$ cat src/rtl/brick_tracker.sv
`default_nettype none
// ============================================================================
// Module      : brick_tracker
// Description : Per-frame ball/brick collision pass over a 5x2 brick wall,
//               with brick clearing, bounce direction and saturating score.
// Revision    : 1.0 - initial release
// ============================================================================
module brick_tracker #(
  parameter int BALL_SIZE = 8
) (
  input  logic       clk,
  input  logic       rst_n,
  input  logic       frame_tick,
  input  logic [9:0] ball_x,
  input  logic [9:0] ball_y,
  input  logic       level_restart,
  output logic [9:0] alive,
  output logic       hit_valid,
  output logic [3:0] hit_index,
  output logic       bounce_x,
  output logic       bounce_y,
  output logic [7:0] score,
  output logic       busy,
  output logic       all_cleared
);

  localparam logic [10:0] c_ball      = 11'(BALL_SIZE);
  localparam logic [10:0] c_ball_half = 11'(BALL_SIZE / 2);
  localparam logic [10:0] c_brick_w   = 11'd124;
  localparam logic [10:0] c_brick_h   = 11'd20;
  localparam logic [9:0]  c_all_alive = 10'h3FF;
  localparam logic [3:0]  c_last_idx  = 4'd9;

  typedef enum logic [1:0] {
    S_IDLE    = 2'd0,
    S_SCAN    = 2'd1,
    S_RESOLVE = 2'd2
  } state_t;

  state_t      r_state;
  state_t      w_state_next;
  logic [3:0]  r_scan_idx;
  logic [9:0]  r_bx;
  logic [9:0]  r_by;
  logic        r_hit_found;
  logic [3:0]  r_hit_k;
  logic [9:0]  r_alive;
  logic        r_hit_valid;
  logic [3:0]  r_hit_index;
  logic        r_bounce_x;
  logic        r_bounce_y;
  logic [7:0]  r_score;

  // Bricks 0..4 form the top row, 5..9 the second row.
  function automatic logic [10:0] brick_left(input logic [3:0] idx);
    logic [3:0] col;
    col = (idx >= 4'd5) ? (idx - 4'd5) : idx;
    return {1'b0, col[2:0], 7'd0};
  endfunction

  function automatic logic [10:0] brick_top(input logic [3:0] idx);
    return (idx >= 4'd5) ? 11'd24 : 11'd0;
  endfunction

  logic [10:0] w_left;
  logic [10:0] w_top;
  logic [10:0] w_bx;
  logic [10:0] w_by;
  logic        w_overlap;
  logic [10:0] w_hit_top;
  logic [10:0] w_center_y;
  logic        w_side_hit;

  always_comb begin
    w_left     = brick_left(r_scan_idx);
    w_top      = brick_top(r_scan_idx);
    w_bx       = {1'b0, r_bx};
    w_by       = {1'b0, r_by};
    w_overlap  = r_alive[r_scan_idx]
                 && (w_bx < w_left + c_brick_w) && (w_left < w_bx + c_ball)
                 && (w_by < w_top + c_brick_h)  && (w_top < w_by + c_ball);
    w_hit_top  = brick_top(r_hit_k);
    w_center_y = w_by + c_ball_half;
    // Ball centre level with the brick face means it struck a side.
    w_side_hit = (w_center_y >= w_hit_top) && (w_center_y < w_hit_top + c_brick_h);
  end

  always_ff @(posedge clk or negedge rst_n) begin
    if (!rst_n) begin
      r_state <= S_IDLE;
    end else begin
      r_state <= w_state_next;
    end
  end

  always_comb begin
    w_state_next = r_state;
    case (r_state)
      S_IDLE:    if (frame_tick) w_state_next = S_SCAN;
      S_SCAN:    if (r_scan_idx == c_last_idx) w_state_next = S_RESOLVE;
      S_RESOLVE: w_state_next = S_IDLE;
      default:   w_state_next = S_IDLE;
    endcase
    if (level_restart) w_state_next = S_IDLE;
  end

  always_ff @(posedge clk or negedge rst_n) begin
    if (!rst_n) begin
      r_scan_idx  <= 4'd0;
      r_bx        <= 10'd0;
      r_by        <= 10'd0;
      r_hit_found <= 1'b0;
      r_hit_k     <= 4'd0;
      r_alive     <= c_all_alive;
      r_hit_valid <= 1'b0;
      r_hit_index <= 4'd0;
      r_bounce_x  <= 1'b0;
      r_bounce_y  <= 1'b0;
      r_score     <= 8'd0;
    end else begin
      r_hit_valid <= 1'b0;
      if (level_restart) begin
        r_alive     <= c_all_alive;
        r_hit_found <= 1'b0;
        r_scan_idx  <= 4'd0;
      end else begin
        case (r_state)
          S_IDLE: begin
            if (frame_tick) begin
              r_bx        <= ball_x;
              r_by        <= ball_y;
              r_hit_found <= 1'b0;
              r_scan_idx  <= 4'd0;
            end
          end
          S_SCAN: begin
            if (w_overlap && !r_hit_found) begin
              r_hit_found <= 1'b1;
              r_hit_k     <= r_scan_idx;
            end
            r_scan_idx <= r_scan_idx + 4'd1;
          end
          S_RESOLVE: begin
            if (r_hit_found) begin
              r_alive[r_hit_k] <= 1'b0;
              r_hit_index      <= r_hit_k;
              r_hit_valid      <= 1'b1;
              r_bounce_x       <= w_side_hit;
              r_bounce_y       <= !w_side_hit;
              if (r_score != 8'hFF) r_score <= r_score + 8'd1;
            end
          end
          default: ;
        endcase
      end
    end
  end

  assign alive       = r_alive;
  assign hit_valid   = r_hit_valid;
  assign hit_index   = r_hit_index;
  assign bounce_x    = r_bounce_x;
  assign bounce_y    = r_bounce_y;
  assign score       = r_score;
  assign busy        = (r_state != S_IDLE);
  assign all_cleared = (r_alive == 10'd0);

endmodule
`default_nettype wire

$ cat config.mk
export PLATFORM = ihp-sg13g2
export DESIGN_NAME = brick_tracker
export DESIGN_NICKNAME = d
export VERILOG_FILES = /design/src/rtl/brick_tracker.sv
export SDC_FILE = /design/constraint.sdc
export NUM_CORES = 1
export LEC_CHECK = 0
export ABC_AREA = 1
export BUFFER_PORTS_ARGS = -buffer_cell sg13g2_buf_2
export CORE_MARGIN = 20
export CORE_UTILIZATION = 35
export DETAILED_ROUTE_END_ITERATION = 10
export PLACE_DENSITY = 0.56
export SLEW_MARGIN = 25
export SYNTH_ARGS = -nofsm -noshare
export SYNTH_HDL_FRONTEND = slang
export SYNTH_SLANG_ARGS = --single-unit
$ cat constraint.sdc
create_clock -name clk -period 2.56 [get_ports clk]
set_input_delay 0.128 -clock clk [delete_from_list [all_inputs] [get_ports clk]]
set_output_delay 0.128 -clock clk [all_outputs]
set_load 0.005 [all_outputs]
$ cat ihp-sg13g2_excerpts/config.mk
# Excerpt of ihp-sg13g2/config.mk
# A value set with ?= is a default, which the design's own settings replace.
export DONT_USE_CELLS += \
sg13g2_lgcp_1 \
sg13g2_sighold \
sg13g2_slgcp_1 \
sg13g2_dfrbp_2
export CORE_MARGIN ?= 17.5
export PLACE_DENSITY ?= 0.65
export MIN_ROUTING_LAYER    ?= Metal2
export MAX_ROUTING_LAYER    ?= Metal5
$ cat ihp-sg13g2_excerpts/tech.lef
# Excerpt of ihp-sg13g2/lef/sg13g2_tech.lef
LAYER Metal1
  TYPE ROUTING ;
  DIRECTION HORIZONTAL ;
  PITCH 0.42 ;
  WIDTH 0.16 ;
END Metal1
LAYER Metal2
  TYPE ROUTING ;
  DIRECTION VERTICAL ;
  PITCH 0.48 ;
  WIDTH 0.20 ;
END Metal2
LAYER Metal3
  TYPE ROUTING ;
  DIRECTION HORIZONTAL ;
  PITCH 0.42 ;
  WIDTH 0.20 ;
END Metal3
LAYER Metal4
  TYPE ROUTING ;
  DIRECTION VERTICAL ;
  PITCH 0.48 ;
  WIDTH 0.20 ;
END Metal4
LAYER Metal5
  TYPE ROUTING ;
  DIRECTION HORIZONTAL ;
  PITCH 0.42 ;
  WIDTH 0.20 ;
END Metal5
# Excerpt of ihp-sg13g2/lef/sg13g2_stdcell.lef
SITE CoreSite
  CLASS CORE ;
  SIZE 0.48 BY 3.78 ;
END CoreSite
$ cat ihp-sg13g2_excerpts/setRC.tcl
# Excerpt of ihp-sg13g2/setRC.tcl
# Resistance in kohm and capacitance in pF, per um of wire. Final timing uses extracted values instead.
set_layer_rc -layer Metal2 -resistance 2.53519E-03 -capacitance 1.69121E-04
set_layer_rc -layer Metal3 -resistance 1.54329E-03 -capacitance 1.82832E-04
set_layer_rc -layer Metal4 -resistance 6.31424E-04 -capacitance 1.66454E-04
set_layer_rc -layer Metal5 -resistance 6.84051E-04 -capacitance 8.57431E-05
set_wire_rc -signal -resistance 2.07259E-03 -capacitance 1.73072E-04
set_wire_rc -clock -resistance 2.48603E-03 -capacitance 1.44812E-04
$ cat ihp-sg13g2_excerpts/cells.lib
/* An excerpt, not the whole library; the values are those that the flow read. It holds, for a
   selection of cell families, the type with the most total area after synthesis of run 1. Some
   cells of the worst setup path after synthesis of run 1 are included. Some of that path's arcs
   have their delay table, with only the index points near the path's slews and loads. The other
   tables are samples, cut to their first index points. Other cells, attributes and tables are
   omitted. */
/* ihp-sg13g2/lib/sg13g2_stdcell_typ_1p20V_25C.lib */
library (sg13g2_stdcell_typ_1p20V_25C) {
  delay_model : table_lookup;
  capacitive_load_unit (1,pf);
  leakage_power_unit : "1pW";
  time_unit : "1ns";
  voltage_unit : "1V";
  input_threshold_pct_fall : 50;
  input_threshold_pct_rise : 50;
  nom_temperature : 25;
  nom_voltage : 1.2;
  output_threshold_pct_fall : 50;
  output_threshold_pct_rise : 50;
  slew_lower_threshold_pct_fall : 20;
  slew_lower_threshold_pct_rise : 20;
  slew_upper_threshold_pct_fall : 80;
  slew_upper_threshold_pct_rise : 80;
  operating_conditions (sg13g2_stdcell_typ_1p20V_25C) {
    process : 1;
    temperature : 25;
    voltage : 1.2;
  }
  lu_table_template (TIMING_DELAY_7x7ds1) {
    variable_1 : input_net_transition;
    variable_2 : total_output_net_capacitance;
  }
  power_lut_template (passive_POWER_7x1ds1) {
    variable_1 : input_transition_time;
  }
  cell (sg13g2_dfrbpq_1) {
    area : 48.9888;
    cell_leakage_power : 510.516;
    pin (Q) {
      direction : "output";
      function : "IQ";
      timing () {
        related_pin : "CLK";
        timing_sense : non_unate;
        timing_type : rising_edge;
        cell_rise (TIMING_DELAY_7x7ds1) {
          index_1 ("0.0186, 0.0966");
          index_2 ("0.001, 0.0234, 0.039");
          values ( \
            "0.156312, 0.221556, 0.264872", \
            "0.193883, 0.259702, 0.303134" \
          );
        }
      }
    }
    pin (CLK) {
      direction : "input";
      capacitance : 0.00276968;
      rise_capacitance : 0.00296935;
      fall_capacitance : 0.00253673;
      internal_power () {
        rise_power (passive_POWER_7x1ds1) {
          index_1 ("0.0186, 0.0966, 0.174");
          values ( \
            "0.0110468, 0.0106605, 0.0106869" \
          );
        }
      }
    }
    pin (D) {
      direction : "input";
      capacitance : 0.00141962;
      rise_capacitance : 0.00140953;
      fall_capacitance : 0.00142972;
    }
    pin (RESET_B) {
      direction : "input";
      capacitance : 0.00508666;
      rise_capacitance : 0.00509659;
      fall_capacitance : 0.00507838;
    }
    ff (IQ,IQN) {
      clear : "RESET_B'";
      clocked_on : "CLK";
      next_state : "D";
    }
  }
  cell (sg13g2_inv_2) {
    area : 7.2576;
    pin (Y) {
      direction : "output";
      function : "!(A)";
      timing () {
        related_pin : "A";
        timing_sense : negative_unate;
        timing_type : combinational;
        cell_fall (TIMING_DELAY_7x7ds1) {
          index_1 ("0.0966, 0.174");
          index_2 ("0.001, 0.0468, 0.078");
          values ( \
            "0.0342181, 0.117249, 0.15504", \
            "0.0429622, 0.15119, 0.195612" \
          );
        }
      }
    }
    pin (A) {
      direction : "input";
      capacitance : 0.00567488;
      rise_capacitance : 0.0057764;
      fall_capacitance : 0.00557335;
    }
  }
  cell (sg13g2_mux2_1) {
    area : 18.144;
    cell_leakage_power : 246.339;
    pin (X) {
      direction : "output";
      function : "(!S*A0)+(S*A1)";
    }
    pin (A0) {
      direction : "input";
      capacitance : 0.00278055;
      rise_capacitance : 0.00282301;
      fall_capacitance : 0.00273808;
    }
    pin (A1) {
      direction : "input";
      capacitance : 0.00288461;
      rise_capacitance : 0.0029269;
      fall_capacitance : 0.00284232;
    }
    pin (S) {
      direction : "input";
      capacitance : 0.00505031;
      rise_capacitance : 0.00509659;
      fall_capacitance : 0.00500403;
    }
  }
  cell (sg13g2_nand2_1) {
    area : 7.2576;
    cell_leakage_power : 81.2456;
    pin (Y) {
      direction : "output";
      function : "!(A*B)";
      timing () {
        related_pin : "A";
        timing_sense : negative_unate;
        timing_type : combinational;
        cell_rise (TIMING_DELAY_7x7ds1) {
          index_1 ("0.0186, 0.0966");
          index_2 ("0.001, 0.0234");
          values ( \
            "0.022718, 0.0868603", \
            "0.0437056, 0.129513" \
          );
        }
        cell_fall (TIMING_DELAY_7x7ds1) {
          index_1 ("0.0186, 0.0966, 0.174");
          index_2 ("0.001, 0.0234");
          values ( \
            "0.0301493, 0.124142", \
            "0.0529312, 0.165599", \
            "0.0657727, 0.201198" \
          );
        }
      }
    }
    pin (A) {
      direction : "input";
      capacitance : 0.00288593;
      rise_capacitance : 0.00292764;
      fall_capacitance : 0.00284422;
    }
    pin (B) {
      direction : "input";
      capacitance : 0.00297812;
      rise_capacitance : 0.00309603;
      fall_capacitance : 0.0028602;
    }
  }
  cell (sg13g2_nor2_1) {
    area : 7.2576;
    cell_leakage_power : 82.9235;
    pin (Y) {
      direction : "output";
      function : "!(A+B)";
      timing () {
        related_pin : "A";
        timing_sense : negative_unate;
        timing_type : combinational;
        cell_rise (TIMING_DELAY_7x7ds1) {
          index_1 ("0.0186, 0.0966");
          index_2 ("0.001, 0.0234");
          values ( \
            "0.0419479, 0.172917", \
            "0.0656106, 0.20404" \
          );
        }
      }
    }
    pin (A) {
      direction : "input";
      capacitance : 0.00304068;
      rise_capacitance : 0.00301218;
      fall_capacitance : 0.00306918;
    }
    pin (B) {
      direction : "input";
      capacitance : 0.00291906;
      rise_capacitance : 0.00299277;
      fall_capacitance : 0.00284534;
    }
  }
  cell (sg13g2_nor2_2) {
    area : 10.8864;
    pin (Y) {
      direction : "output";
      function : "!(A+B)";
      timing () {
        related_pin : "A";
        timing_sense : negative_unate;
        timing_type : combinational;
        cell_rise (TIMING_DELAY_7x7ds1) {
          index_1 ("0.0186, 0.0966");
          index_2 ("0.001, 0.0234");
          values ( \
            "0.0393946, 0.106203", \
            "0.0627281, 0.136898" \
          );
        }
      }
    }
    pin (A) {
      direction : "input";
      capacitance : 0.00580332;
      rise_capacitance : 0.0057576;
      fall_capacitance : 0.00584904;
    }
    pin (B) {
      direction : "input";
      capacitance : 0.00560432;
      rise_capacitance : 0.00575112;
      fall_capacitance : 0.00545751;
    }
  }
}
# Use of the excerpt's cells after synthesis of run 1
[synth_cell_usage] cell_type="dfrbpq_1" n=56 area_um2=2743.4
[synth_cell_usage] cell_type="nand2_1" n=63 area_um2=457.2
[synth_cell_usage] cell_type="mux2_1" n=17 area_um2=308.4
[synth_cell_usage] cell_type="nor2_1" n=34 area_um2=246.8
[synth_cell_usage] cell_type="nor2_2" n=3 area_um2=32.7
[synth_cell_usage] cell_type="inv_2" n=1 area_um2=7.3
[synth_cell_usage] cell_type="other types (26)" n=148 area_um2=1378.9
[synth_cell_usage] cell_type="all cells" n=322 area_um2=5174.6

# Cell delays on the worst setup path before layout of run 1
# OpenSTA, ideal clock, no wires.
[synth_path_start] kind="register to register" launch_clk_at_ns=0.0000
[synth_path_arcs] cell_type="dfrbpq_1" arc="CLK -> Q" edge_in_out="rise -> rise" input_slew_ns=0.0000 load_pF=0.0295 cell_delay_ns=0.2293 t_out_ns=0.2293
[synth_path_arcs] cell_type="inv_2" arc="A -> Y" edge_in_out="rise -> fall" input_slew_ns=0.1274 load_pF=0.0234 cell_delay_ns=0.0832 t_out_ns=0.3124
[synth_path_arcs] cell_type="nand2_1" arc="A -> Y" edge_in_out="fall -> rise" input_slew_ns=0.0600 load_pF=0.0059 cell_delay_ns=0.0502 t_out_ns=0.3627
[synth_path_arcs] cell_type="nand2_1" arc="A -> Y" edge_in_out="rise -> fall" input_slew_ns=0.0425 load_pF=0.0057 cell_delay_ns=0.0580 t_out_ns=0.4207
[synth_path_arcs] cell_type="nand3_1" arc="A -> Y" edge_in_out="fall -> rise" input_slew_ns=0.0484 load_pF=0.0112 cell_delay_ns=0.0671 t_out_ns=0.4878
[synth_path_arcs] cell_type="nor2_1" arc="A -> Y" edge_in_out="rise -> fall" input_slew_ns=0.0676 load_pF=0.0031 cell_delay_ns=0.0476 t_out_ns=0.5354
[synth_path_arcs] cell_type="nor2_1" arc="A -> Y" edge_in_out="fall -> rise" input_slew_ns=0.0302 load_pF=0.0023 cell_delay_ns=0.0531 t_out_ns=0.5885
[synth_path_arcs] cell_type="nor2b_1" arc="B_N -> Y" edge_in_out="rise -> rise" input_slew_ns=0.0472 load_pF=0.0029 cell_delay_ns=0.0955 t_out_ns=0.6840
[synth_path_arcs] cell_type="nand2_1" arc="A -> Y" edge_in_out="rise -> fall" input_slew_ns=0.0508 load_pF=0.0058 cell_delay_ns=0.0616 t_out_ns=0.7455
[synth_path_arcs] cell_type="nor2_2" arc="A -> Y" edge_in_out="fall -> rise" input_slew_ns=0.0507 load_pF=0.0174 cell_delay_ns=0.1000 t_out_ns=0.8455
[synth_path_arcs] cell_type="nand2_2" arc="A -> Y" edge_in_out="rise -> fall" input_slew_ns=0.0904 load_pF=0.0145 cell_delay_ns=0.0822 t_out_ns=0.9277
[synth_path_arcs] cell_type="nand2_1" arc="A -> Y" edge_in_out="fall -> rise" input_slew_ns=0.0658 load_pF=0.0029 cell_delay_ns=0.0421 t_out_ns=0.9698
[synth_path_arcs] cell_type="nand2_1" arc="A -> Y" edge_in_out="rise -> fall" input_slew_ns=0.0359 load_pF=0.0014 cell_delay_ns=0.0371 t_out_ns=1.0069
[synth_capture] t_arrival_ns=1.0069 t_required_ns=2.4406 setup_slack_ns=1.4337

==> results of run 1 <==
through the flow:
step / utilization / std cells
2_1_floorplan: - / 322
3_3_place_gp: 0.397 / 379
3_5_place_dp: 0.397 / 379
4_1_cts: 0.406 / 388
5_1_grt: 0.406 / 388
6_report: 0.406 / 388
Yosys cell counts:
cell,instances,share of area
a21o_1,2,0.0049
a21oi_1,19,0.033
a22oi_1,1,0.0021
and2_1,1,0.0018
and3_1,1,0.0025
buf_1,4,0.0056
buf_16,1,0.0088
buf_2,1,0.0018
buf_8,1,0.0046
dfrbpq_1,56,0.53
inv_1,34,0.036
inv_2,1,0.0014
inv_8,1,0.0035
mux2_1,17,0.060
nand2_1,63,0.088
nand2_2,3,0.0063
nand2b_1,3,0.0053
nand3_1,23,0.040
nand3b_1,1,0.0025
nand4_1,8,0.017
nor2_1,34,0.048
nor2_2,3,0.0063
nor2b_1,5,0.0088
nor2b_2,3,0.0074
nor3_1,7,0.012
nor3_2,1,0.0032
nor4_1,1,0.0021
nor4_2,1,0.0042
o21ai_1,18,0.032
or2_1,1,0.0018
xnor2_1,4,0.011
xor2_1,3,0.0084
where the power goes:
group	switching [mW]	total [mW]	internal, mW
combinational	0.163	0.300	0.137
sequential	0.0505	1.34	1.29
clock	0.181	0.312	0.130
final cells by class:
cell class	count	area, µm²
clock buffer	9	131
fill	924	8420
inverter	36	210
multi-input combinational	223	2110
sequential	56	2740
timing repair buffer	64	559
state kept, by name, indices dropped and copies added, names as in the netlist, 2 cells and up:
signal,cells
r_by,10
r_state,2
score,8
alive,10
hit_index,4
r_scan_idx,4
r_hit_k,4
r_bx,10
per-layer routing:
layer	global-route usage	vias up	part of all wire
Metal5	0	-	0
Metal4	0.00122	0	0.022
Metal1	-	1237	-
Metal3	0.0862	29	0.48
Metal2	0.115	1014	0.49
worst paths after layout:
kind | depth (start not counted) | end | startpoint | slack [ns]
hold / removal | 3 | r_by[4] | ball_y[4] | 0.05
max in group asynchronous | 4 | r_by[6] | rst_n | 1.76
setup reg to reg | 14 | r_hit_k[1] | r_scan_idx[0] | 0.98
hold reg to reg | 1 | score[5] | score[5] | 0.29
setup / recovery | 14 | r_hit_k[1] | r_scan_idx[0] | 0.98
min in group asynchronous | 1 | r_bx[1] | rst_n | 0.13
kinds of logic (layout without fill, tap and decap cells):
kind of cell              after synthesis  after routing  synth area share
xor gates and xnor gates                7              7            0.0196
DFF                                    56             56             0.530
muxes                                  17             17            0.0596
AOI/OAI and AO/OA                      40             40            0.0719
and+or+nand+nor                       159            159             0.257
buffers and inverters                  43            109            0.0614
worst max-delay path, delay by kind of cell (launching register included):
kind,cells,cell delay [ns]
simple gates,11,0.81
buf+inv,3,0.40
flops,1,0.25
==> summary.txt, run 1 <==
DRC Markers: 0
Pwr/cell area: 340 nW/µm²
Vias in the first global route: 2396
Hold crit path type: primary input to register
Top Ports: 51
LEAKAGE: 542 nW
Status: finished, final reports clean
Count of final setup violators: 0
Diode count: 0
Crit path capture type: register
Post-Syn Area: 5170 µm²
Routed wire per std cell: 24.0 µm
Die X: 162 µm
CP Class: register to register
Post-synthesis register bit count: 56
Startpoint Class: register
CP Max Fanout: 7
Syn_nets: 346
CTS tree: done
Total CTS buffers: 9
Syn Inst Count: 322
Layout Cell Area excl Fill: 5760 µm²
Period Utilization, post-route: 0.615
Crit path cell chain: buf_1 -> buf_1 -> inv_1 -> nand2_1 -> nand2_1 -> nand3_1 -> nor2_1 -> nor2_1 -> nor2b_1 -> nand2_1 -> nor2_2 -> nand2_2 -> nand2_1 -> nand2_1
Resize count post-CTS: 0
DP HPWL: 7.50 mm
Max-fanout violation count: 0
Total number of vias: 2280
Setup tns final: 0 ns
Crit path largest cell delay: 0.25 ns
Share of layout cells above drive strength 1: 0.191
Total clock sinks: 56
Fmax: 635 MHz
Final wirelength: 9.30 mm
Crit path time final: 1.58 ns
H-tree depth: 3
Slew @ Worst Pin: 0.312 ns
Crit path top cell by count: nand2_1
Commonest non-fill, non-tap cell in the layout: nand2_1
# rows: 31
Hold slack: 0.0534 ns
GPL Wtd Cong: 0.505
Synth cell types: 32
Total power: 1.96 mW
CP arrival: 1.71 ns
Placed cell areas: 5630 µm²
Via/cell ratio: 5.88
Worst Skew: 0.0117 ns
Synthesized area per cell: 16.1 µm²
N_taps: 0
Slew Limit Fails: 0
Slowest CP cell: dfrbpq_1
Grt ovf: 0
Port bufs: 50
ANT nets after route: 0
Largest net degree at the start of global routing: 9
Postcts setup bufs: 0
Initial DRC count: 73
Slew headroom: 0.875
Clock insertion delay at the later pin of the skew report: 0.25 ns
YS warnings: 1
Tot GR Track Use: 0.0497
Metal4 WL: 207 µm
Setup WS pre-CTS: 1.02 ns
Starting Density: 0.365
Max_cap viols: 0
1st-pass router iterations: 4
Global-route wire length before repair: 14.5 mm
Synthesis-to-finish area growth: 11.3%
Die ar.: 26100 µm²
Metal2 WL: 4.59 mm
VDD IR-drop max: 3.77 mV
Routed wl Metal3: 4.50 mm
Clock root buffer: buf_4
Seq/Total Area, Yosys: 0.530
Final nets: 414
Setup ws final: 0.985 ns
Cts hold-fix bufs: 0
Initial antenna violation count: 0
Longest Clk Path Bufs: 2
Core area: 14200 µm²
Clk slew on worst S/H paths: 0.06 ns
Worst Path Required: 2.69 ns
Die H: 162 µm
Final hold violations: 0
Commonest cells after routing, fill and taps aside: nand2_1 (63), dfrbpq_1 (56), buf_2 (52)
RSZ-0062 raised after global routing: false
(Power assumes the default switching activity.)
==> inputs of run 2 (changes only) <==
Settings changed: ABC_AREA 1 to 0, PLACE_DENSITY 0.56 to 0.57.
Clock period 2.56 ns to 1.46 ns, I/O delays scaled along.
==> run 2 against run 1 <==
Against the previous run:
- clock skew decreased by 0.0072 ns
- synthesized cell count fell by 16%
- global-route usage hardly changed
- core utilization increased by 0.80 points
- worst hold slack worse by 0.028 ns
- first-iteration DRC count decreased by 23%
- die area shrank 1.1%
- non-clock buffer count increased by 17
- cell count is 9.8% lower
- via count fell by 4.8%
- maximum frequency is 13% higher
- critical path type unchanged
==> summary.txt, run 2 <==
Status: finished, final reports clean
Vias in the first global route: 2313
Commonest non-fill, non-tap cell in the layout: buf_2
Die ar.: 25800 µm²
Post-synthesis register bit count: 56
DRC Markers: 0
Layout Cell Area excl Fill: 5850 µm²
Final hold violations: 0
Via/cell ratio: 6.20
Share of layout cells above drive strength 1: 0.226
Hold slack: 0.0250 ns
Startpoint Class: register
CP arrival: 1.50 ns
Global-route wire length before repair: 14.7 mm
Tot GR Track Use: 0.0501
N_taps: 0
Worst Path Required: 1.57 ns
Clk slew on worst S/H paths: 0.05 ns
Count of final setup violators: 0
Period Utilization, post-route: 0.951
Port bufs: 50
Total CTS buffers: 9
Post-synth top flop: dfrbpq_1
RSZ-0062 raised after global routing: true
1st-pass router iterations: 4
Crit path largest cell delay: 0.24 ns
H-tree depth: 3
Slew headroom: 0.899
Commonest cells after routing, fill and taps aside: buf_2 (56), dfrbpq_1 (50), mux2_1 (30)
Largest area contributor in the netlist: dfrbpq_1
Crit path time final: 1.39 ns
Routed wl Metal3: 4.20 mm
Top sig layer: Metal4
Grt ovf: 0
GPL Wtd Cong: 0.499
Metal2 WL: 4.93 mm
Starting Density: 0.361
Post-Syn Area: 5100 µm²
Synthesis-to-finish area growth: 14.7%
Core area: 14100 µm²
Largest family of logic cells by synthesized area: simple AND/OR/NAND/NOR gates
Total clock sinks: 56
Flop2flop setup slack: 0.07 ns
Initial DRC count: 56
CTS tree: done
Final nets: 376
Synthesized area per cell: 18.7 µm²
Seq/Total Area, Yosys: 0.538
Initial antenna violation count: 0
Clock root buffer: buf_4
Setup tns final: 0 ns
Synth top area share: 0.538
Final core utilization: 0.414
# rows: 31
Diode count: 0
Simple-gate share of the synthesized area: 0.167
Max-fanout violation count: 0
Placed cell areas: 5650 µm²
Compound-Gate Fraction of Synth Area: 0.104
Slowest CP cell: mux4_1
DP HPWL: 7.25 mm
Total number of vias: 2170
ANT nets after route: 0
VDD IR-drop max: 4.98 mV
YS warnings: 1
Pwr/cell area: 559 nW/µm²
Hold crit path type: primary input to register
Clock insertion delay at the later pin of the skew report: 0.23 ns
Fmax: 720 MHz
Syn_nets: 296
CP Class: register to register
Synth cell types: 31
Die X: 161 µm
Setup ws final: 0.0712 ns
Routed wire per std cell: 26.4 µm
Largest net degree at the start of global routing: 9
Metal4 WL: 106 µm
LEAKAGE: 542 nW
Top Ports: 51
# fillers: 878
Synth top cells by count: dfrbpq_1 (56), mux2_1 (31), o21ai_1 (23)
Slew Limit Fails: 0
Total power: 3.27 mW
Max_cap viols: 0
Syn Inst Count: 272
Longest Clk Path Bufs: 2
Post-route insts no fill: 350
Count leader, synth: dfrbpq_1
Post-synthesis mux area share: 0.129
Crit path top cell by count: buf_2
Die H: 161 µm
Crit path capture type: register
Final wirelength: 9.24 mm
Setup WS pre-CTS: 0.0123 ns
Placed insts: 337
XOR/XNOR Fraction of Synth Area: 0.0171
Synth area leaders: dfrbpq_1 (54%), mux2_1 (11%), o21ai_1 (4.1%)
Worst Skew: 0.00450 ns
Crit path cell chain: buf_8 -> buf_2 -> mux4_1 -> nor2_1 -> a22oi_1 -> a21oi_2 -> nand4_1 -> buf_2 -> mux2_1
CP Max Fanout: 7
Slew @ Worst Pin: 0.254 ns
## run 2: what timing repair did
item | in CTS | in global routing
resized for setup | 2 | 12
pin swaps | 0 | 5
hold buffers | 0 | 0
setup endpoints to repair | 4 | 4
setup buffers | 0 | 4
## run 2: worst max-delay path, delay by kind of cell, from the launching register on
kind / cells / cell delay (ns)
multiplexers: 2 / 0.38
buffers and inverters: 3 / 0.30
flip-flops: 1 / 0.20
AO/OA/AOI/OAI: 2 / 0.20
AND/OR/NAND/NOR: 2 / 0.19
## run 2: logic make-up (layout without fill, tap and decap cells)
family / Yosys count / count (layout)
XOR/XNOR: 6 / 6
AND/OR/NAND/NOR: 90 / 90
flip-flops: 56 / 56
AO/OA/AOI/OAI: 54 / 54
multiplexers: 34 / 34
buffers and inverters: 32 / 110
## run 2: final cells by class
| type | instances | area [µm²] | area share |
|---|---|---|---|
| Sequential cell | 56 | 2750 | 0.471 |
| Multi-Input combinational cell | 184 | 2150 | 0.367 |
| Clock buffer | 9 | 131 | 0.0223 |
| Inverter | 20 | 109 | 0.0186 |
| Timing Repair Buffer | 81 | 706 | 0.121 |
## run 2: worst paths after layout
check                              startpoint    endpoint  depth (start not counted)
worst min-delay path                ball_x[0]     r_bx[0]                          2
max in group asynchronous               rst_n     r_bx[4]                          3
worst min register to register       score[4]    score[4]                          1
worst max register to register  r_scan_idx[0]  r_hit_k[2]                          9
worst max-delay path            r_scan_idx[0]  r_hit_k[2]                          9
min in group asynchronous               rst_n    alive[8]                          1
## run 2: layer usage
metal   vias up  global-route usage
Metal5        -                   0
Metal4        0                   0
Metal3       24              0.0799
Metal2      991               0.126
Metal1     1155                   -
## run 2: report_power, final
group	total [mW]	internal, mW	switching (mW)
clock	0.535	0.227	0.307
sequential	2.31	2.24	0.0740
combinational	0.423	0.225	0.198
total	3.27	2.69	0.579
==> inputs of run 3 (changes only) <==
Settings changed: REMOVE_ABC_BUFFERS set to 1.
==> run 3 against run 2 <==
Against the previous run:
- worst hold slack gained 0.0038 ns
- cell count rose by 4.0%
- maximum frequency up 2.3%
- register-to-register slack improved by 0.03 ns
- clock skew rose by 0.0028 ns
- final area rose by 4.4%
- wire length increased by 0.80%
- first-iteration DRC count rose by 48%
- die area unchanged
- worst setup slack improved by 0.031 ns
==> summary.txt, run 3 (synthesized netlist as in run 2, its figures left out) <==
Fmax: 737 MHz
Crit path top cell by count: mux2_1
Worst Reg2Reg Path Length in Cells: 9
Slew @ Worst Pin: 0.247 ns
LEAKAGE: 535 nW
RSZ-0062 raised after global routing: true
Sw Pwr: 0.580 mW
Clk slew on worst S/H paths: 0.05 ns
1st-pass router iterations: 4
Crit path largest cell delay: 0.22 ns
Pwr/cell area: 539 nW/µm²
Grt Metal4 use: 0
Final hold violations: 0
Setup tns final: 0 ns
Clock insertion delay at the later pin of the skew report: 0.24 ns
Flop2flop setup slack: 0.10 ns
Port bufs: 50
Slowest CP cell: dfrbpq_2
Crit path cell chain: buf_8 -> mux2_1 -> o21ai_1 -> nor2b_2 -> a22oi_1 -> a21oi_1 -> nand4_1 -> buf_2 -> mux2_1
Sequential Power Share: 0.703
Top Ports: 51
Total clock sinks: 56
RR Startpoint: r_scan_idx[0]
Slew Limit Fails: 0
Die X: 161 µm
Period Utilization, post-route: 0.930
Logic gate share of total power: 0.134
Commonest non-fill, non-tap cell in the layout: dfrbpq_1
Share of layout cells above drive strength 1: 0.198
Initial DRC count: 83
CP Class: register to register
Crit path time final: 1.36 ns
Crit Reg-Reg Endpoint: r_hit_k[0]
Final nets: 390
Final wirelength: 9.31 mm
Largest net degree at the start of global routing: 9
Core area: 14100 µm²
Grt Metal2 use: 0.113
Die H: 161 µm
Worst Skew: 0.00734 ns
Max_cap viols: 0
Grt ovf: 0
Crit path capture type: register
Hold path start: ball_y[4]
# rows: 31
Count of final setup violators: 0
N_taps: 0
GR peak layer: Metal2
CP arrival: 1.48 ns
GPL Wtd Cong: 0.512
VDD IR-drop max: 4.30 mV
Worst Path Required: 1.58 ns
Max-fanout violation count: 0
Total power: 3.29 mW
Startpoint Class: register
Net switching share of the total power: 0.176
Hold Path End: r_by[4]
Initial antenna violation count: 0
ANT nets after route: 0
Vias in the first global route: 2229
Commonest cells after routing, fill and taps aside: dfrbpq_1 (54), buf_2 (53), mux2_1 (31)
Routed wire per std cell: 25.6 µm
Clock root buffer: buf_4
CP Max Fanout: 6
DRC Markers: 0
Longest Clk Path Bufs: 2
Diode count: 0
Status: finished, final reports clean
CTS tree: done
Global Route Metal3 Usage: 0.0863
Clock power share: 0.163
H-tree depth: 3
P_int: 2.71 mW
Total CTS buffers: 9
Starting Density: 0.361
Synthesis-to-finish area growth: 19.8%
Die ar.: 25800 µm²
Hold slack: 0.0289 ns
Tot GR Track Use: 0.0492
Via/cell ratio: 5.94
Worst Hold Path Cells: 2
Slew headroom: 0.902
Hold crit path type: primary input to register
Global-route wire length before repair: 14.2 mm
DP HPWL: 7.16 mm
Total number of vias: 2163
==> run 3: changes by cell type in the layout (fill, tap and decap cells not counted), sizes merged <==
| cell | before | now |
|---|---|---|
| buf | 90 | 88 |
| dlygate4sd3 | 0 | 16 |
==> run 3: worst max-delay path by stage <==
stage	startpoint	endpoint	slack (ns)	cells past startpoint
after floorplan	r_scan_idx[0]	r_hit_k[0]	-0.09	7
after global placement	r_scan_idx[0]	r_hit_k[1]	0.03	9
after detailed placement	r_scan_idx[0]	r_hit_k[2]	-0.03	9
after CTS	r_scan_idx[0]	r_hit_k[0]	0.02	9
after global routing	r_scan_idx[0]	r_hit_k[0]	-0.02	9
final	r_scan_idx[0]	r_hit_k[0]	0.10	9
==> run 3: stage by stage <==
stage | instances | setup WS (ns) | util | instance area (µm²)
global route | 364 | -0.0172 | 0.432 | 6100
CTS | 345 | 0.0169 | 0.411 | 5800
global placement | 336 | 0.0312 | 0.401 | 5660
detailed placement | 336 | -0.0313 | 0.401 | 5660
floorplan | 260 | -0.0945 | - | 4980
finish | 364 | 0.102 | 0.432 | 6100
==> run 3: critical path, delay by kind of cell (launching register included) <==
family,cells,cell delay [ns]
compound gates,3,0.25
buf+inv,2,0.22
flops,1,0.22
mux,2,0.30
simple gates,2,0.24
==> run 3: cell type report <==
cell class                      instances  area (µm²)
Clock buffer                            9         131
Fill cell                             852        8010
Inverter                               20         111
Multi-Input combinational cell        184        2140
Sequential cell                        56        2750
Timing Repair Buffer                   95         978
==> run 3: metal layers <==
layer | routed length, µm | share of wire | vias up
Metal1 | - | - | 1187
Metal2 | 4800 | 0.52 | 954
Metal3 | 4410 | 0.47 | 22
Metal4 | 104 | 0.011 | 0
Metal5 | 0 | 0 | -
==> run 3: power by group through the flow <==
stage	combinational, mW	sequential [mW]	clock, mW
after floorplan	0.260	2.34	0
after global placement	0.401	2.34	0
final	0.441	2.31	0.537
after global routing	0.478	2.33	0.613
after CTS	0.408	2.31	0.563
after detailed placement	0.404	2.34	0
==> run 3: repair_timing <==
item | 4_1_cts | 5_1_grt
setup endpoints to repair | 4 | 5
setup buffers | 0 | 3
resized for setup | 2 | 7
hold buffers | 0 | 16
hold endpoints to repair | 0 | 16
pin swaps | 0 | 1
